===== config.mk =====
export PLATFORM = asap7
export DESIGN_NAME = spm_mult_seq
export DESIGN_NICKNAME = d
export VERILOG_FILES = /design/src/rtl/spm_pkg.sv /design/src/rtl/spm_csa_cell.sv /design/src/rtl/spm_mult_seq.sv
export SDC_FILE = /design/constraint.sdc
export NUM_CORES = 1
export LEC_CHECK = 0
export BUFFER_PORTS_ARGS = -buffer_cell BUFx2_ASAP7_75t_R
export CAP_MARGIN = 20
export CORE_ASPECT_RATIO = 0.6
export CORE_MARGIN = 2.5
export CORE_UTILIZATION = 50
export CORNER = TC
export CTS_CLUSTER_SIZE = 40
export DETAILED_ROUTE_END_ITERATION = 7
export PLACE_DENSITY = 0.71
export SLEW_MARGIN = 20
export SYNTH_ARGS = -nofsm -noshare
export SYNTH_HDL_FRONTEND = slang
export SYNTH_SLANG_ARGS = --single-unit

===== constraint.sdc =====
# times in ps, capacitances in fF
create_clock -name i_clk -period 415 [get_ports i_clk]
set_input_delay 41.5 -clock i_clk [delete_from_list [all_inputs] [get_ports i_clk]]
set_output_delay 41.5 -clock i_clk [all_outputs]
set_load 5 [all_outputs]

===== src/rtl/spm_pkg.sv =====
// Shared types and sizing helpers for the serial-parallel multiplier.
package spm_pkg;

    typedef enum logic [1:0] {
        IDLE = 2'd0,
        RUN  = 2'd1,
        DONE = 2'd2
    } spm_state_t;

    // Number of serial cycles needed for a full-width product.
    function automatic int spm_cycles(input int xw, input int yw);
        return xw + yw;
    endfunction

    // Counter width able to hold 0..spm_cycles().
    function automatic int spm_cnt_w(input int xw, input int yw);
        return $clog2(spm_cycles(xw, yw) + 1);
    endfunction

    localparam int SPM_CNT_W_DEF = spm_cnt_w(8, 8);

endpackage


===== src/rtl/spm_csa_cell.sv =====
// One carry-save cell of the serial-parallel multiplier chain.
// TCMP=1 turns it into the two's-complement top cell: the partial product
// is inverted and the +1 correction arrives on i_inj.
module spm_csa_cell #(
    parameter bit TCMP = 1'b0
) (
    input  logic i_clk,
    input  logic i_rst_n,
    input  logic i_clr,
    input  logic i_en,
    input  logic i_x,
    input  logic i_y,
    input  logic i_s_in,
    input  logic i_inj,
    output logic o_s,
    output logic o_s_nxt
);

    logic       r_s;
    logic       r_c;
    logic       w_pp;
    logic [1:0] w_sum;

    // Partial product and full add of neighbour sum, own carry and correction.
    always_comb begin
        w_pp  = (i_x & i_y) ^ TCMP;
        w_sum = {1'b0, i_s_in} + {1'b0, w_pp} + {1'b0, r_c} + {1'b0, i_inj};
    end

    // Sum/carry flops: async clear, sync clear on accepted start, update in RUN.
    always_ff @(posedge i_clk or negedge i_rst_n) begin
        if (!i_rst_n) begin
            r_s <= 1'b0;
            r_c <= 1'b0;
        end else if (i_clr) begin
            r_s <= 1'b0;
            r_c <= 1'b0;
        end else if (i_en) begin
            {r_c, r_s} <= w_sum;
        end
    end

    assign o_s     = r_s;
    assign o_s_nxt = w_sum[0];

endmodule


===== src/rtl/spm_mult_seq.sv =====
// Serial-parallel multiplier with start/done handshake and parallel result capture.
module spm_mult_seq
    import spm_pkg::*;
#(
    parameter int XW     = 8,
    parameter int YW     = 8,
    parameter bit SIGNED = 1'b0
) (
    input  logic                 i_clk,
    input  logic                 i_rst_n,
    input  logic                 i_start,
    input  logic [XW-1:0]        i_x,
    input  logic [YW-1:0]        i_y,
    output logic                 o_busy,
    output logic                 o_done,
    output logic [XW+YW-1:0]     o_p
);

    localparam int             N    = spm_cycles(XW, YW);
    localparam int             CW   = spm_cnt_w(XW, YW);
    localparam logic [CW-1:0]  LAST = CW'(N - 1);

    spm_state_t    r_state;
    spm_state_t    w_state_nxt;
    logic [CW-1:0] r_cnt;
    logic [XW-1:0] r_x;
    logic [YW-1:0] r_ysr;
    logic [N-2:0]  r_psr;
    logic [N-1:0]  r_p;
    logic          w_accept;
    logic          w_run;
    logic          w_first;
    logic          w_ybit;
    logic [N-1:0]  w_psr_nxt;
    logic [XW:0]   w_s;
    logic [XW-1:0] w_s_nxt;
    logic          w_unused_bits;

    // State register.
    always_ff @(posedge i_clk or negedge i_rst_n) begin
        if (!i_rst_n) begin
            r_state <= IDLE;
        end else begin
            r_state <= w_state_nxt;
        end
    end

    // Next state and handshake outputs.
    always_comb begin
        w_state_nxt = r_state;
        o_busy      = 1'b0;
        o_done      = 1'b0;
        w_accept    = 1'b0;
        w_run       = 1'b0;
        case (r_state)
            IDLE: begin
                if (i_start) begin
                    w_accept    = 1'b1;
                    w_state_nxt = RUN;
                end
            end
            RUN: begin
                o_busy = 1'b1;
                w_run  = 1'b1;
                if (r_cnt == LAST) begin
                    w_state_nxt = DONE;
                end
            end
            DONE: begin
                o_busy      = 1'b1;
                o_done      = 1'b1;
                w_state_nxt = IDLE;
            end
            default: w_state_nxt = IDLE;
        endcase
    end

    // y_sr shifts in its own sign (or zero), so bit 0 already supplies the
    // replicated extension once the YW real bits are exhausted.
    always_comb begin
        w_first   = (r_cnt == '0);
        w_ybit    = r_ysr[0];
        w_psr_nxt = {w_s_nxt[0], r_psr};
    end

    // Operand capture, serial counter, product shift register and result.
    always_ff @(posedge i_clk or negedge i_rst_n) begin
        if (!i_rst_n) begin
            r_cnt <= '0;
            r_x   <= '0;
            r_ysr <= '0;
            r_psr <= '0;
            r_p   <= '0;
        end else if (w_accept) begin
            r_cnt <= '0;
            r_x   <= i_x;
            r_ysr <= i_y;
            r_psr <= '0;
        end else if (w_run) begin
            r_cnt <= r_cnt + 1'b1;
            r_ysr <= {SIGNED & r_ysr[YW-1], r_ysr[YW-1:1]};
            r_psr <= w_psr_nxt[N-1:1];
            if (r_cnt == LAST) begin
                r_p <= w_psr_nxt;
            end
        end
    end

    assign w_s[XW] = 1'b0;

    for (genvar i = 0; i < XW; i++) begin : g_cell
        localparam bit TOP = SIGNED && (i == XW - 1);
        spm_csa_cell #(
            .TCMP(TOP)
        ) u_cell (
            .i_clk   (i_clk),
            .i_rst_n (i_rst_n),
            .i_clr   (w_accept),
            .i_en    (w_run),
            .i_x     (r_x[i]),
            .i_y     (w_ybit),
            .i_s_in  (w_s[i+1]),
            .i_inj   (TOP ? w_first : 1'b0),
            .o_s     (w_s[i]),
            .o_s_nxt (w_s_nxt[i])
        );
    end

    // Only cell 0's next-sum leaves the chain; its registered copy is internal.
    assign w_unused_bits = ^{w_s[0], w_s_nxt[XW-1:1]};

    assign o_p = r_p;

endmodule


===== asap7_excerpts/config.mk =====
# Some lines of asap7/config.mk
# The design's config.mk overrides what is set with ?=.
export DONT_USE_CELLS          = *x1p*_ASAP7* *xp*_ASAP7*
export DONT_USE_CELLS          += SDF* ICG*
export IO_PLACER_H             ?= M4
export IO_PLACER_V             ?= M5
export PLACE_DENSITY ?= 0.60
export MIN_ROUTING_LAYER       ?= M2
export MIN_CLK_ROUTING_LAYER   ?= M4
export MAX_ROUTING_LAYER       ?= M7

===== asap7_excerpts/tech.lef =====
# Some lines of asap7/lef/asap7_tech_1x_201209.lef
LAYER M1
  TYPE ROUTING ;
  DIRECTION VERTICAL ;
  PITCH 0.036 ;
  WIDTH 0.018 ;
END M1
LAYER M2
  TYPE ROUTING ;
  DIRECTION HORIZONTAL ;
  WIDTH 0.018 ;
  PITCH 0.045 0.036 ;
END M2
LAYER M3
  TYPE ROUTING ;
  DIRECTION VERTICAL ;
  PITCH 0.036 ;
  WIDTH 0.018 ;
END M3
LAYER M4
  TYPE ROUTING ;
  DIRECTION HORIZONTAL ;
  PITCH 0.048 ;
  WIDTH 0.024 ;
END M4
LAYER M5
  TYPE ROUTING ;
  DIRECTION VERTICAL ;
  PITCH 0.048 ;
  WIDTH 0.024 ;
END M5
LAYER M6
  TYPE ROUTING ;
  DIRECTION HORIZONTAL ;
  PITCH 0.064 ;
  WIDTH 0.032 ;
END M6
LAYER M7
  TYPE ROUTING ;
  DIRECTION VERTICAL ;
  PITCH 0.064 ;
  WIDTH 0.032 ;
  TYPE ROUTING ;
  DIRECTION VERTICAL ;
END M7
# Some lines of asap7/lef/asap7sc7p5t_28_R_1x_220121a.lef
SITE asap7sc7p5t
  CLASS CORE ;
  SIZE 0.054 BY 0.270 ;
END asap7sc7p5t

===== asap7_excerpts/setRC.tcl =====
# Some lines of asap7/setRC.tcl
# Resistance in kohm and capacitance in fF, per um of wire. Final timing uses extracted values instead.
set_layer_rc -layer M2 -resistance 4.62311E-02 -capacitance 1.84542E-01
set_layer_rc -layer M3 -resistance 3.63251E-02 -capacitance 1.53955E-01
set_layer_rc -layer M4 -resistance 2.03083E-02 -capacitance 1.89434E-01
set_layer_rc -layer M5 -resistance 1.93005E-02 -capacitance 1.71593E-01
set_layer_rc -layer M6 -resistance 1.18619E-02 -capacitance 1.76146E-01
set_layer_rc -layer M7 -resistance 1.25311E-02 -capacitance 1.47030E-01
set_wire_rc -signal -resistance 3.23151E-02 -capacitance 1.73323E-01
set_wire_rc -clock -resistance 5.13971E-02 -capacitance 1.44549E-01

===== asap7_excerpts/cells.lib =====
/* An excerpt, not the whole library; the values are those that the flow read. Cells: for some kinds
   of gate, the type with the most instances after synthesis of the first run. Some cells of the
   worst setup path after layout of the first run are included. Some of that path's arcs have their
   delay table, in full. Units and nominal conditions, the same in each file, are given once. Other
   cells, attributes and tables are omitted. */
/* asap7/lib/NLDM/asap7sc7p5t_AO_RVT_TT_nldm_211120.lib.gz */
library (asap7sc7p5t_AO_RVT_TT_nldm_211120) {
  delay_model : table_lookup;
  capacitive_load_unit (1,ff);
  leakage_power_unit : "1pW";
  time_unit : "1ps";
  voltage_unit : "1V";
  nom_temperature : 25;
  nom_voltage : 0.7;
  operating_conditions (PVT_0P7V_25C) {
    process : 1;
    temperature : 25;
    voltage : 0.7;
  }
  cell (AO21x1_ASAP7_75t_R) {
    area : 0.08748;
    leakage_power () {
      value : 121.333;
    }
    pin (Y) {
      direction : output;
      function : "(A1 * A2) + (B)";
      max_capacitance : 46.08;
    }
    pin (A1) {
      direction : input;
      capacitance : 0.556025;
      rise_capacitance : 0.556025;
      fall_capacitance : 0.547479;
    }
    pin (A2) {
      direction : input;
      capacitance : 0.57002;
      rise_capacitance : 0.57002;
      fall_capacitance : 0.56961;
    }
    pin (B) {
      direction : input;
      capacitance : 0.570737;
      rise_capacitance : 0.56451;
      fall_capacitance : 0.570737;
    }
  }
}
/* asap7/lib/NLDM/asap7sc7p5t_INVBUF_RVT_TT_nldm_220122.lib.gz */
library (asap7sc7p5t_INVBUF_RVT_TT_nldm_211120) {
  lu_table_template (delay_template_7x7_x1) {
    variable_1 : input_net_transition;
    variable_2 : total_output_net_capacitance;
  }
  cell (INVx1_ASAP7_75t_R) {
    area : 0.04374;
    leakage_power () {
      value : 51.1588;
    }
    pin (Y) {
      direction : output;
      function : "!A";
      max_capacitance : 46.08;
    }
    pin (A) {
      direction : input;
      capacitance : 0.619928;
      rise_capacitance : 0.619928;
      fall_capacitance : 0.619647;
    }
  }
  cell (INVx2_ASAP7_75t_R) {
    area : 0.05832;
    pin (Y) {
      direction : output;
      function : "!A";
      max_capacitance : 92.16;
      timing () {
        related_pin : "A";
        timing_sense : negative_unate;
        timing_type : combinational;
        cell_fall (delay_template_7x7_x1) {
          index_1 ("5, 10, 20, 40, 80, 160, 320");
          index_2 ("1.44, 2.88, 5.76, 11.52, 23.04, 46.08, 92.16");
          values ( \
            "5.72438, 8.12161, 12.8499, 22.1735, 40.862, 78.2716, 153.012", \
            "7.30973, 9.83937, 14.5092, 23.8839, 42.5137, 79.938, 154.639", \
            "9.59509, 12.9774, 18.1067, 27.4291, 46.1422, 83.5147, 158.124", \
            "12.5998, 17.2747, 24.2315, 34.7631, 53.3924, 90.5851, 165.239", \
            "16.4394, 22.9061, 32.6405, 46.77, 67.9027, 104.956, 179.416", \
            "21.1929, 30.1373, 43.4081, 62.7872, 91.71, 134.283, 208.809", \
            "26.7563, 38.9331, 57.5861, 84.5454, 124.127, 182.486, 267.653" \
          );
        }
      }
    }
    pin (A) {
      direction : input;
      capacitance : 1.19281;
      rise_capacitance : 1.19281;
      fall_capacitance : 1.19161;
    }
  }
}
/* asap7/lib/NLDM/asap7sc7p5t_SEQ_RVT_TT_nldm_220123.lib */
library (asap7sc7p5t_SEQ_RVT_TT_nldm_220123) {
  cell (DFFASRHQNx1_ASAP7_75t_R) {
    area : 0.37908;
    leakage_power () {
      value : 288.555;
    }
    pin (QN) {
      direction : output;
      function : "IQN";
      max_capacitance : 46.08;
    }
    pin (CLK) {
      direction : input;
      capacitance : 0.462899;
      rise_capacitance : 0.462899;
      fall_capacitance : 0.461096;
    }
    pin (D) {
      direction : input;
      capacitance : 0.561679;
      rise_capacitance : 0.561679;
      fall_capacitance : 0.558755;
    }
    pin (RESETN) {
      direction : input;
      capacitance : 0.73979;
      rise_capacitance : 0.73979;
      fall_capacitance : 0.737324;
    }
    pin (SETN) {
      direction : input;
      capacitance : 1.07945;
      rise_capacitance : 1.07724;
      fall_capacitance : 1.07945;
    }
    ff (IQN,IQNN) {
      clear : "!SETN";
      clocked_on : "CLK";
      next_state : "!D";
      preset : "!RESETN";
    }
  }
}
/* asap7/lib/NLDM/asap7sc7p5t_SIMPLE_RVT_TT_nldm_211120.lib.gz */
library (asap7sc7p5t_SIMPLE_RVT_TT_nldm_211120) {
  lu_table_template (delay_template_7x7_x1) {
    variable_1 : input_net_transition;
    variable_2 : total_output_net_capacitance;
  }
  cell (AND2x2_ASAP7_75t_R) {
    area : 0.08748;
    pin (Y) {
      direction : output;
      function : "(A * B)";
      max_capacitance : 92.16;
      timing () {
        related_pin : "B";
        timing_sense : positive_unate;
        timing_type : combinational;
        cell_fall (delay_template_7x7_x1) {
          index_1 ("5, 10, 20, 40, 80, 160, 320");
          index_2 ("1.44, 2.88, 5.76, 11.52, 23.04, 46.08, 92.16");
          values ( \
            "19.0076, 22.1021, 27.4, 37.0981, 55.9564, 93.4625, 168.359", \
            "20.6979, 23.8095, 29.1045, 38.8141, 57.6798, 95.1968, 170.106", \
            "24.3725, 27.4639, 32.7735, 42.4365, 61.305, 98.8263, 173.737", \
            "30.8326, 34.0313, 39.3245, 49.0644, 67.8802, 105.382, 180.273", \
            "39.9316, 43.3393, 48.9381, 58.8166, 77.7734, 115.191, 190.062", \
            "52.7046, 56.5145, 62.5248, 72.6568, 91.5942, 129.17, 203.843", \
            "70.514, 74.9035, 81.5415, 92.181, 111.274, 148.692, 223.792" \
          );
        }
      }
    }
    pin (A) {
      direction : input;
      capacitance : 0.483326;
      rise_capacitance : 0.483326;
      fall_capacitance : 0.470103;
    }
    pin (B) {
      direction : input;
      capacitance : 0.526322;
      rise_capacitance : 0.526025;
      fall_capacitance : 0.526322;
    }
  }
}

**Word-level counts from Yosys, hierarchy flattened**

Index checks and enable logic that the tools add are counted.

- Flip-flop bits (word level): 69
- Bits in latches: 0
- RAM bits: 0
- ROM bits: 0
- Bits of input ports: 19
- Output and inout bits: 18
- Word-level logic and storage cells: 100
- Memories kept: 0

- $add $sub $neg: 16
- $mul: 0
- Div/mod/pow operators: 0
- $lt $le $gt $ge: 0
- Eq/ne operators: 5
- Shifts and indexed selects: 0
- Mux-type cells: 44
- Bitwise logic cells: 9
- Reduce and logical (&&, ||, !) cells: 5

Operators with widths:

| cell | number |
|---|---|
| two-way mux 1 bit | 35 |
| two-way mux 15 bit | 2 |
| adder 1 x 1 -> 2 bit | 8 |
| two-way mux 8 bit | 2 |
| adder 2 x 1 -> 2 bit | 7 |
| two-way mux 5 bit | 2 |
| bitwise AND 1 bit | 8 |
| adder 5 x 1 -> 5 bit, second input constant | 1 |
| equality test 5 x 4 -> 1 bit, second input constant | 1 |
| two-way mux 2 bit | 2 |
| != test 2 bit, second input constant | 2 |
| one-hot mux 2 bit (2 select lines) | 1 |
| AND reduction 3 bit | 1 |
| equality test 2 x 1 -> 1 bit, second input constant | 1 |
| equality test 2 bit, second input constant | 1 |
| zero test 2 bit | 1 |
| AND reduction 2 bit | 1 |
| nonzero test 2 bit | 1 |
| OR reduction 2 bit | 1 |
| NOT 1 bit | 1 |

**Logic depth before layout (Yosys ltp)**

Gate-level depths: netlist of the first run.

- Depth after elaboration: 5
- Gate-level depth with buffers: 6
- Depth with buffers taken out: 5

**Hierarchy**

From an unflattened synthesis of the first run, not the netlist that was laid out.

- Cell total of the unflattened synthesis: 373
- Area, all modules: 54.208 um^2

By module, submodules not included:

| module | instances | cells an instance | area each (um^2) | seq. area each (um^2) |
|---|---|---|---|---|
| spm_mult_seq | 1 | 221 | 35.779 | 20.470 |
| spm_csa_cell | 8 | 19 | 2.304 | 0.758 |

**Worst setup path before layout of the first run**

OpenSTA, ideal clock, no wires.

- Path kind: register to register
- From: register r_ysr[0]
- To: register r_p[15] (netlist: o_p[15])
- Setup time: 8.5 ps
- Data arrival time: 240.7 ps
- Required time: 406.5 ps
- Path slack: 165.7 ps
- Cell stages (with the launch flop): 7
- Buffers on the path: 1
- Period minus slack after synthesis: 249.3 ps
- Cells stage by stage: DFFASRHQNx1 > BUFx2 > NOR2x1 > FAx1 > INVx1 > OR5x1 > OA21x2

- Longest elaborated chain between the ends: 3

Ends and longest elaborated chain:

| element | line | text |
|---|---|---|
| start, declared | spm_mult_seq.sv:27 | `logic [YW-1:0] r_ysr;` |
| start signal, assigned | spm_mult_seq.sv:97 | `r_ysr <= i_y;` |
| start signal, assigned | spm_mult_seq.sv:101 | `r_ysr <= {SIGNED & r_ysr[YW-1], r_ysr[YW-1:1]};` |
| bitwise AND 1 bit | spm_csa_cell.sv:26 | `w_pp = (i_x & i_y) ^ TCMP;` |
| adder 1 x 1 -> 2 bit | spm_csa_cell.sv:27 | `w_sum = {1'b0, i_s_in} + {1'b0, w_pp} + {1'b0, r_c} + {1'b0, i_inj};` |
| adder 2 x 1 -> 2 bit | spm_csa_cell.sv:27 |  |
| end signal, assigned | spm_mult_seq.sv:104 | `r_p <= w_psr_nxt;` |
| end, declared | spm_mult_seq.sv:29 | `logic [N-1:0] r_p;` |

Every way passes these cells.
A chain may end at the register's enable or synchronous reset.

**Worst setup path in the final report of the first run**

- From: register r_state[1]
- To: output port o_busy

- Longest elaborated chain between the ends: 3
- Elaborated cells on any way between the ends: 4
- Classes of those cells: 2 x eq/ne; 1 x mux; 1 x reduce/logical

Ends and longest elaborated chain:

| element | line | text |
|---|---|---|
| start, declared | spm_mult_seq.sv:23 | `spm_state_t r_state;` |
| start signal, assigned | spm_mult_seq.sv:44 | `r_state <= w_state_nxt;` |
| equality test 2 x 1 -> 1 bit / equality test 2 bit (equally long branches) | spm_mult_seq.sv:55 | `case (r_state)` |
| OR reduction 2 bit (no line) (*) | - |  |
| two-way mux 1 bit (*) | spm_mult_seq.sv:55 |  |
| end, declared | spm_mult_seq.sv:14 | `output logic o_busy,` |

Every way passes the cells marked *; elsewhere a longest branch is shown, timed or not.

**Cells and area after synthesis of the first run, for the excerpt's cell types**

Cells by type:

| cell | number | area (um^2) |
|---|---|---|
| DFFASRHQNx1 | 69 | 26.157 |
| INVx1 | 47 | 2.056 |
| AO21x1 | 36 | 3.149 |
| AND2x2 | 2 | 0.175 |
| INVx2 | 2 | 0.117 |
| other types (29) | 155 | 17.817 |
| total | 311 | 49.470 |

**Slew, load and delay along the final worst setup path of the first run**

Extracted parasitics: loads include the wires, and delays are computed at the effective capacitance, not at the whole load.

- Path kind: register to output
- Clock arrival at the launching flip-flop: 61.4 ps

Arcs:

| cell | arc | transitions | wire delay to the input (ps) | slew at the input (ps) | load capacitance (fF) | arc delay (ps) |
|---|---|---|---|---|---|---|
| DFFASRHQNx1 | CLK to QN | rise to rise | 0.0 | 19.9 | 6.47 | 86.9 |
| INVx2 | A to Y | rise to fall | 0.4 | 71.1 | 18.29 | 54.7 |
| AND2x2 | B to Y | fall to fall | 2.7 | 79.3 | 1.19 | 39.2 |
| OR2x2 | A to Y | fall to fall | 0.1 | 11.7 | 0.55 | 23.0 |
| BUFx2 | A to Y | fall to fall | 0.0 | 8.2 | 5.36 | 26.6 |

- Data arrival time: 295.8 ps
- Required time: 373.5 ps
- Path slack: 77.7 ps

==> results.py, run 1 <==
metrics = {
    "status": {
        "status": "complete, no violations",
    },
    "power_and_ir_drop": {
        "leakage_nw": 36.3,
        "swShare_pct": 38.7,
        "power_density_nw_per_um2": 15900,
        "max-vdd-ir-drop_mv": 3.45,
        "switching_power_mw": 0.354,
        "power_frac_seq_pct": 41.2,
        "clkPwrFrac_pct": 14.9,
        "combPwrFrac_pct": 43.9,
        "p_int_mw": 0.562,
    },
    "sta": {
        "setup_viol": 0,
        "fin_worst_skew_ps": 4.96,
        "max_slew_margin_pct": 51.7,
        "fmax_mhz": 2960,
        "tightest_slew_ps": 155,
        "slew_viol_final": 0,
        "rsz0062_at_grt": "no",
        "finalSetupTns_ps": 0,
        "fin_crit_sh_pct": 81.3,
        "hold_slack_ps": 13.1,
        "finalHoldViolCount": 0,
        "post-route-min-period_ps": 337,
    },
    "worst_setup_path": {
        "critical_path.startpoint": "r_state[1]$_DFFE_PN0P_",
        "cp-end-kind": "output port",
        "start_kind": "flip-flop",
        "crit_path_end": "o_busy",
        "critPathMaxFanout": 21,
        "timing.rr.start": "r_state[0]$_DFFE_PN0P_",
        "reg2reg_slack_ps": 101,
        "r2r-end": "g_cell[5].u_cell.r_c$_DFFE_PN0P_",
        "arrival_ps": 296,
        "reg2regPathDepth": 4,
        "cp.required_ps": 374,
        "crit_type": "reg -> out",
        "path_cells": "INVx2, AND2x2, OR2x2, BUFx2",
        "cp_slowest_cell": "DFFASRHQNx1",
        "max_stage_delay_ps": 87,
    },
    "floorplan": {
        "die_h_um": 12.7,
        "num_io_pins": 37,
        "die_w_um": 17.8,
        "die-area_sq_um": 227,
        "rows": 27,
        "core_area_sq_um": 93.3,
        "start_util_pct": 53.0,
    },
    "routing": {
        "drt_pass1_iterations": 3,
        "wl_m4_um": 114,
        "antenna_left": 0,
        "drc": 0,
        "drt-wirelength-per-cell_um": 1.93,
        "vias_per_cell": 7.03,
        "m3_length_um": 405,
        "drt_wl_total_um": 919,
        "drt-m2-wl_um": 364,
        "drtIter0Drc": 81,
        "num_vias": 3353,
    },
    "synth": {
        "synth_seq_area_share_pct": 52.9,
        "synth_area_per_cell_sq_um": 0.159,
        "ys_seq_elements": 69,
        "synthArstFlopShare_pct": 100,
        "ys_types": 34,
        "syn-instance-count": 311,
        "syn_area_sq_um": 49.5,
        "ys.flop_type": "DFFASRHQNx1",
        "yosysWarningCount": 1,
    },
    "clock_network": {
        "cts_max_path_buffers": 2,
        "clk_latency_ps": 64,
        "clock_sinks": 69,
        "clkSlewWorstSetupHoldPaths_ps": 22,
        "cts_made_buffers": 9,
        "cts_setup_buffers": 0,
        "htree_levels": 3,
        "cts_root_buf": "BUFx4",
        "cts_tree": "done",
    },
    "place": {
        "place_hpwl_um": 647,
        "dp.cells": 451,
        "port_buffers": 36,
        "gp_congestion": 0.525,
    },
    "layout": {
        "stdcell_count": 477,
        "fillers": 493,
        "layout-drive-gt1-share_pct": 27.9,
        "multi_input_area_sq_um": 18.8,
        "regArea_sq_um": 26.2,
        "diodes": 0,
        "area_delta_synth_final_pct": 16.8,
        "final_core_util_pct": 61.9,
        "final_nets": 444,
    },
    "min_path": {
        "min_path_type": "in -> reg",
    },
    "global_routing": {
        "grt_max_degree": 38,
        "grt_overflow_total": 0,
        "grt_pass1_vias": 2913,
        "grt_pass1_wl_um": 1480,
        "grtUsageTotal_pct": 5.00,
    },
    "job": {
        "drv_cap": 0,
    },
}
==> power by group through the flow <==
| stage | registers [mW] | logic, mW | clock network [mW] |
|---|---|---|---|
| floorplan | 0.373 | 0.350 | 0 |
| global placement | 0.383 | 0.397 | 0 |
| detailed placement | 0.383 | 0.402 | 0 |
| CTS | 0.378 | 0.404 | 0.139 |
| global route | 0.383 | 0.424 | 0.145 |
| finish | 0.378 | 0.402 | 0.137 |
==> layer usage <==
metal	share of wire, %	GRT usage [%]
M3	44	8.49
M6	0	0
M4	12	2.76
M7	0	0
M2	40	11.8
M5	3.7	1.67
==> sequential cells by signal (all words and copies together), names as in the netlist <==
name               flops
o_p                   16
r_psr                 15
g_cell.u_cell.r_c      8
r_x                    8
r_ysr                  8
g_cell.u_cell.o_s      7
r_cnt                  5
r_state                2
==> synthesized netlist by cell type (2+ instances only) <==
library cell	instances	area share [%]
BUFx2	16	2.4
AND2x2	2	0.35
BUFx3	7	1.2
OAI22x1	28	8.3
OR5x1	16	3.8
OR3x1	2	0.35
AO32x1	8	1.9
BUFx6f	2	0.59
AO21x1	36	6.4
AND3x1	2	0.35
OAI21x1	2	0.47
FAx1	7	2.9
OR2x2	9	1.6
INVx2	2	0.24
OR4x1	2	0.41
DFFASRHQNx1	69	53
OA21x2	28	5.8
NOR2x1	11	1.9
INVx1	47	4.2
==> layout make-up <==
class / instances / share of cell area (%)
Timing Repair Buffer: 55 / 7.47
Tap cell: 54 / 2.73
Tie cell: 69 / 5.22
Sequential cell: 69 / 45.3
Multi-Input combinational cell: 165 / 32.6
Clock buffer: 14 / 2.68
Clock inverter: 2 / 0.303
Inverter: 49 / 3.76
==> how the worst min path moves through the flow <==
stage,from,depth (start not counted),end
after floorplan,i_rst_n,0,g_cell[0].u_cell.r_c$_DFFE_PN0P_
after global placement,g_cell[7].u_cell.r_c$_DFFE_PN0P_,1,g_cell[7].u_cell.r_c$_DFFE_PN0P_
after detailed placement,r_psr[10]$_DFFE_PN0P_,1,r_psr[9]$_DFFE_PN0P_
after CTS,i_rst_n,1,g_cell[2].u_cell.o_s$_DFFE_PN0P_
after global routing,i_y[4],3,r_ysr[4]$_DFFE_PN0P_
final,i_y[3],3,r_ysr[3]$_DFFE_PN0P_
==> metrics by stage <==
stage          setup WS [ps]  cell area (sq um)  power [mW]
2_1_floorplan            166               52.4       0.723
3_3_place_gp             114               55.3       0.780
3_5_place_dp             108               55.3       0.785
4_1_cts                 75.5               57.7       0.921
5_1_grt                 63.6               57.8       0.953
6_report                77.7               57.8       0.917
==> layout by cell type (no fill, tap or decap), drive strengths merged <==
| cell | n |
|---|---|
| OA31 | 1 |
| OR3 | 2 |
| OR5 | 16 |
| OR2 | 9 |
| OA22 | 1 |
| NOR2 | 11 |
| OAI21 | 2 |
| OR4 | 3 |
| TIEHI | 69 |
| AND5 | 1 |
| NAND2 | 1 |
| AOI21 | 1 |
| AO21 | 36 |
| OAI22 | 28 |
| OA21 | 28 |
| FA | 7 |
| AO32 | 8 |
| AND2 | 2 |
| AO22 | 1 |
| NOR3 | 1 |
| OA211 | 1 |
| INV | 51 |
| AND3 | 2 |
| AND4 | 2 |
| BUF | 69 |
| AOI211 | 1 |
| DFFASRHQN | 69 |
==> cells by family after synthesis <==
logic type	synth area share, %
compound gates	24.6
simple gates	10.6
buf+inv	9.02
flops	52.9
fa+ha+maj	2.89
other cells	0.0884
==> worst max-delay path: cells and delay by family (launching register included) <==
family	cells	cell delay, ps
flops	1	87
buf+inv	2	81
simple gates	2	62
==> repair_timing <==
item                      CTS  global route
hold buffers                9             1
hold endpoints to repair    9             3
resized for setup           0             0
(Power assumes the default switching activity.)
==> run 2: changes to the inputs <==
- clock period: 415 -> 330 ps (I/O delays scaled with it)
==> run 2 against run 1 <==
Count of clock-buffer cells in the layout is 3 lower. Critical path type unchanged. Non-clock buffer count is 5 higher. Utilization is 0.27 points higher. Hold slack worse by 9.4 ps. Die area stayed put.
==> results.py, run 2 (synthesis gave the netlist of run 1 again) <==
metrics = {
    "worst_setup_path": {
        "critPathMaxFanout": 13,
        "timing.rr.start": "r_state[0]$_DFFE_PN0P_",
        "crit_type": "reg -> out",
        "critical_path.startpoint": "r_state[0]$_DFFE_PN0P_",
        "cp-end-kind": "output port",
        "max_stage_delay_ps": 70,
        "cp.required_ps": 297,
        "start_kind": "flip-flop",
        "cp_slowest_cell": "DFFASRHQNx1",
        "arrival_ps": 254,
        "path_cells": "INVx2, AND2x2, OR2x2, BUFx2",
    },
    "clock_network": {
        "cts_root_buf": "BUFx4",
        "clkSlewWorstSetupHoldPaths_ps": 23,
        "clk_latency_ps": 63,
        "clock_sinks": 69,
        "cts-resized-gates": 0,
        "cts_made_buffers": 9,
        "htree_levels": 3,
        "cts_tree": "done",
        "cts_max_path_buffers": 2,
    },
    "floorplan": {
        "num_io_pins": 37,
        "die-area_sq_um": 227,
        "die_h_um": 12.7,
        "die_w_um": 17.8,
        "start_util_pct": 53.0,
        "rows": 27,
        "core_area_sq_um": 93.3,
    },
    "layout": {
        "regArea_sq_um": 26.2,
        "stdcell_count": 482,
        "multi_input_area_sq_um": 18.8,
        "mostFrequentLayoutCells": "DFFASRHQNx1 (69), TIEHIx1 (69), BUFx2 (48), INVx1 (47), AO21x1 (36)",
        "fillers": 518,
        "design_area_sq_um": 58.0,
        "final_nets": 449,
        "layout-drive-gt1-share_pct": 28.7,
        "area_delta_synth_final_pct": 17.3,
        "largest_register_ff_count": 16,
        "diodes": 0,
    },
    "global_routing": {
        "grt_use_m4_pct": 2.64,
        "grtUsageTotal_pct": 5.20,
        "grt_pass1_vias": 2998,
        "grt_max_degree": 38,
        "grt_most_used_layer": "M2",
        "grtUsagem2_pct": 12.3,
        "grt_use_m3_pct": 9.11,
        "grt_overflow_total": 0,
        "grt_pass1_wl_um": 1550,
    },
    "sta": {
        "fin_crit_sh_pct": 86.9,
        "slew_viol_final": 0,
        "fmax_mhz": 3490,
        "tightest_slew_ps": 150,
        "finalSetupTns_ps": 0,
        "setup_viol": 0,
        "post-route-min-period_ps": 287,
        "fin_worst_skew_ps": 3.83,
        "hold_slack_ps": 3.70,
        "rsz0062_at_grt": "no",
        "max_slew_margin_pct": 53.1,
        "finalHoldViolCount": 0,
    },
    "routing": {
        "num_vias": 3312,
        "drtIter0Drc": 124,
        "drt_pass1_iterations": 4,
        "vias_per_cell": 6.87,
        "antenna_left": 0,
        "drt_wl_total_um": 948,
        "drc": 0,
        "drt-wirelength-per-cell_um": 1.97,
    },
    "power_and_ir_drop": {
        "swShare_pct": 39.4,
        "p_int_mw": 0.694,
        "clkPwrFrac_pct": 14.2,
        "power_density_nw_per_um2": 19700,
        "max-vdd-ir-drop_mv": 4.39,
        "power_frac_seq_pct": 41.5,
        "leakage_nw": 36.7,
        "combPwrFrac_pct": 44.3,
        "switching_power_mw": 0.452,
    },
    "job": {
        "drv_cap": 0,
    },
    "place": {
        "gp_congestion": 0.527,
        "postPlaceCellArea_sq_um": 55.6,
        "dp.cells": 455,
        "port_buffers": 36,
        "place_hpwl_um": 666,
    },
    "status": {
        "status": "complete, no violations",
    },
    "min_path": {
        "min_path_type": "in -> reg",
        "min_from": "i_y[4]",
    },
}
-- run 2: cell count changes in the layout (fill, tap and decap cells not counted) --
cell    previous run  this run
BUFx6f             3         2
BUFx10             2         1
INVx3              1         3
INVx4              0         1
BUFx2             49        48
BUFx3              6        11
-- run 2: repair_timing --
action                                 in CTS  in global routing
hold buffers                               10                  1
endpoints found under the hold margin      41                  1
setup buffers                               0                  0
-- run 2: path summary, 6_finish.rpt --
path / slack [ps] / to / cells past startpoint
min in group asynchronous: 6 / g_cell[3].u_cell.r_c$_DFFE_PN0P_ / 2
max reg2reg: 75 / r_ysr[0]$_DFFE_PN0P_ / 5
max in group asynchronous: 220 / r_ysr[6]$_DFFE_PN0P_ / 3
min reg2reg: 56 / r_psr[5]$_DFFE_PN0P_ / 1
max: 43 / o_busy / 4
min: 4 / r_ysr[4]$_DFFE_PN0P_ / 3
-- run 2: critical path, delay by kind of cell (launching register included) --
kind	cells	cell delay [ps]
buffers and inverters	2	58
AND/OR/NAND/NOR	2	62
flip-flops	1	70
-- run 2: power groups by stage --
stage / clock network [mW] / logic [mW] / registers (mW)
floorplan: 0 / 0.440 / 0.469
global placement: 0 / 0.501 / 0.481
detailed placement: 0 / 0.508 / 0.482
CTS: 0.165 / 0.511 / 0.476
global route: 0.174 / 0.534 / 0.483
finish: 0.162 / 0.508 / 0.475
-- run 2: routing by layer --
metal  up-vias  wire length, um
M1        1223                -
M2        1852              383
M3         203              428
M4          34              107
M5           0               29
M6           0                0
M7           -                0
-- run 2: layout make-up --
cell class | count | area share, %
Sequential cell | 69 | 45.1
Clock buffer | 11 | 2.06
Timing Repair Buffer | 60 | 8.07
Inverter | 49 | 3.74
Tie cell | 69 | 5.20
Clock inverter | 5 | 0.704
Multi-Input combinational cell | 165 | 32.4
Tap cell | 54 | 2.71
-- run 2: per-stage QoR --
step	util, %	power (mW)	setup WS (ps)
floorplan	-	0.909	80.7
global placement	59.6	0.983	88.8
detailed placement	59.6	0.990	82.6
CTS	62.1	1.15	40.6
global route	62.2	1.19	31.4
finish	62.2	1.15	43.3
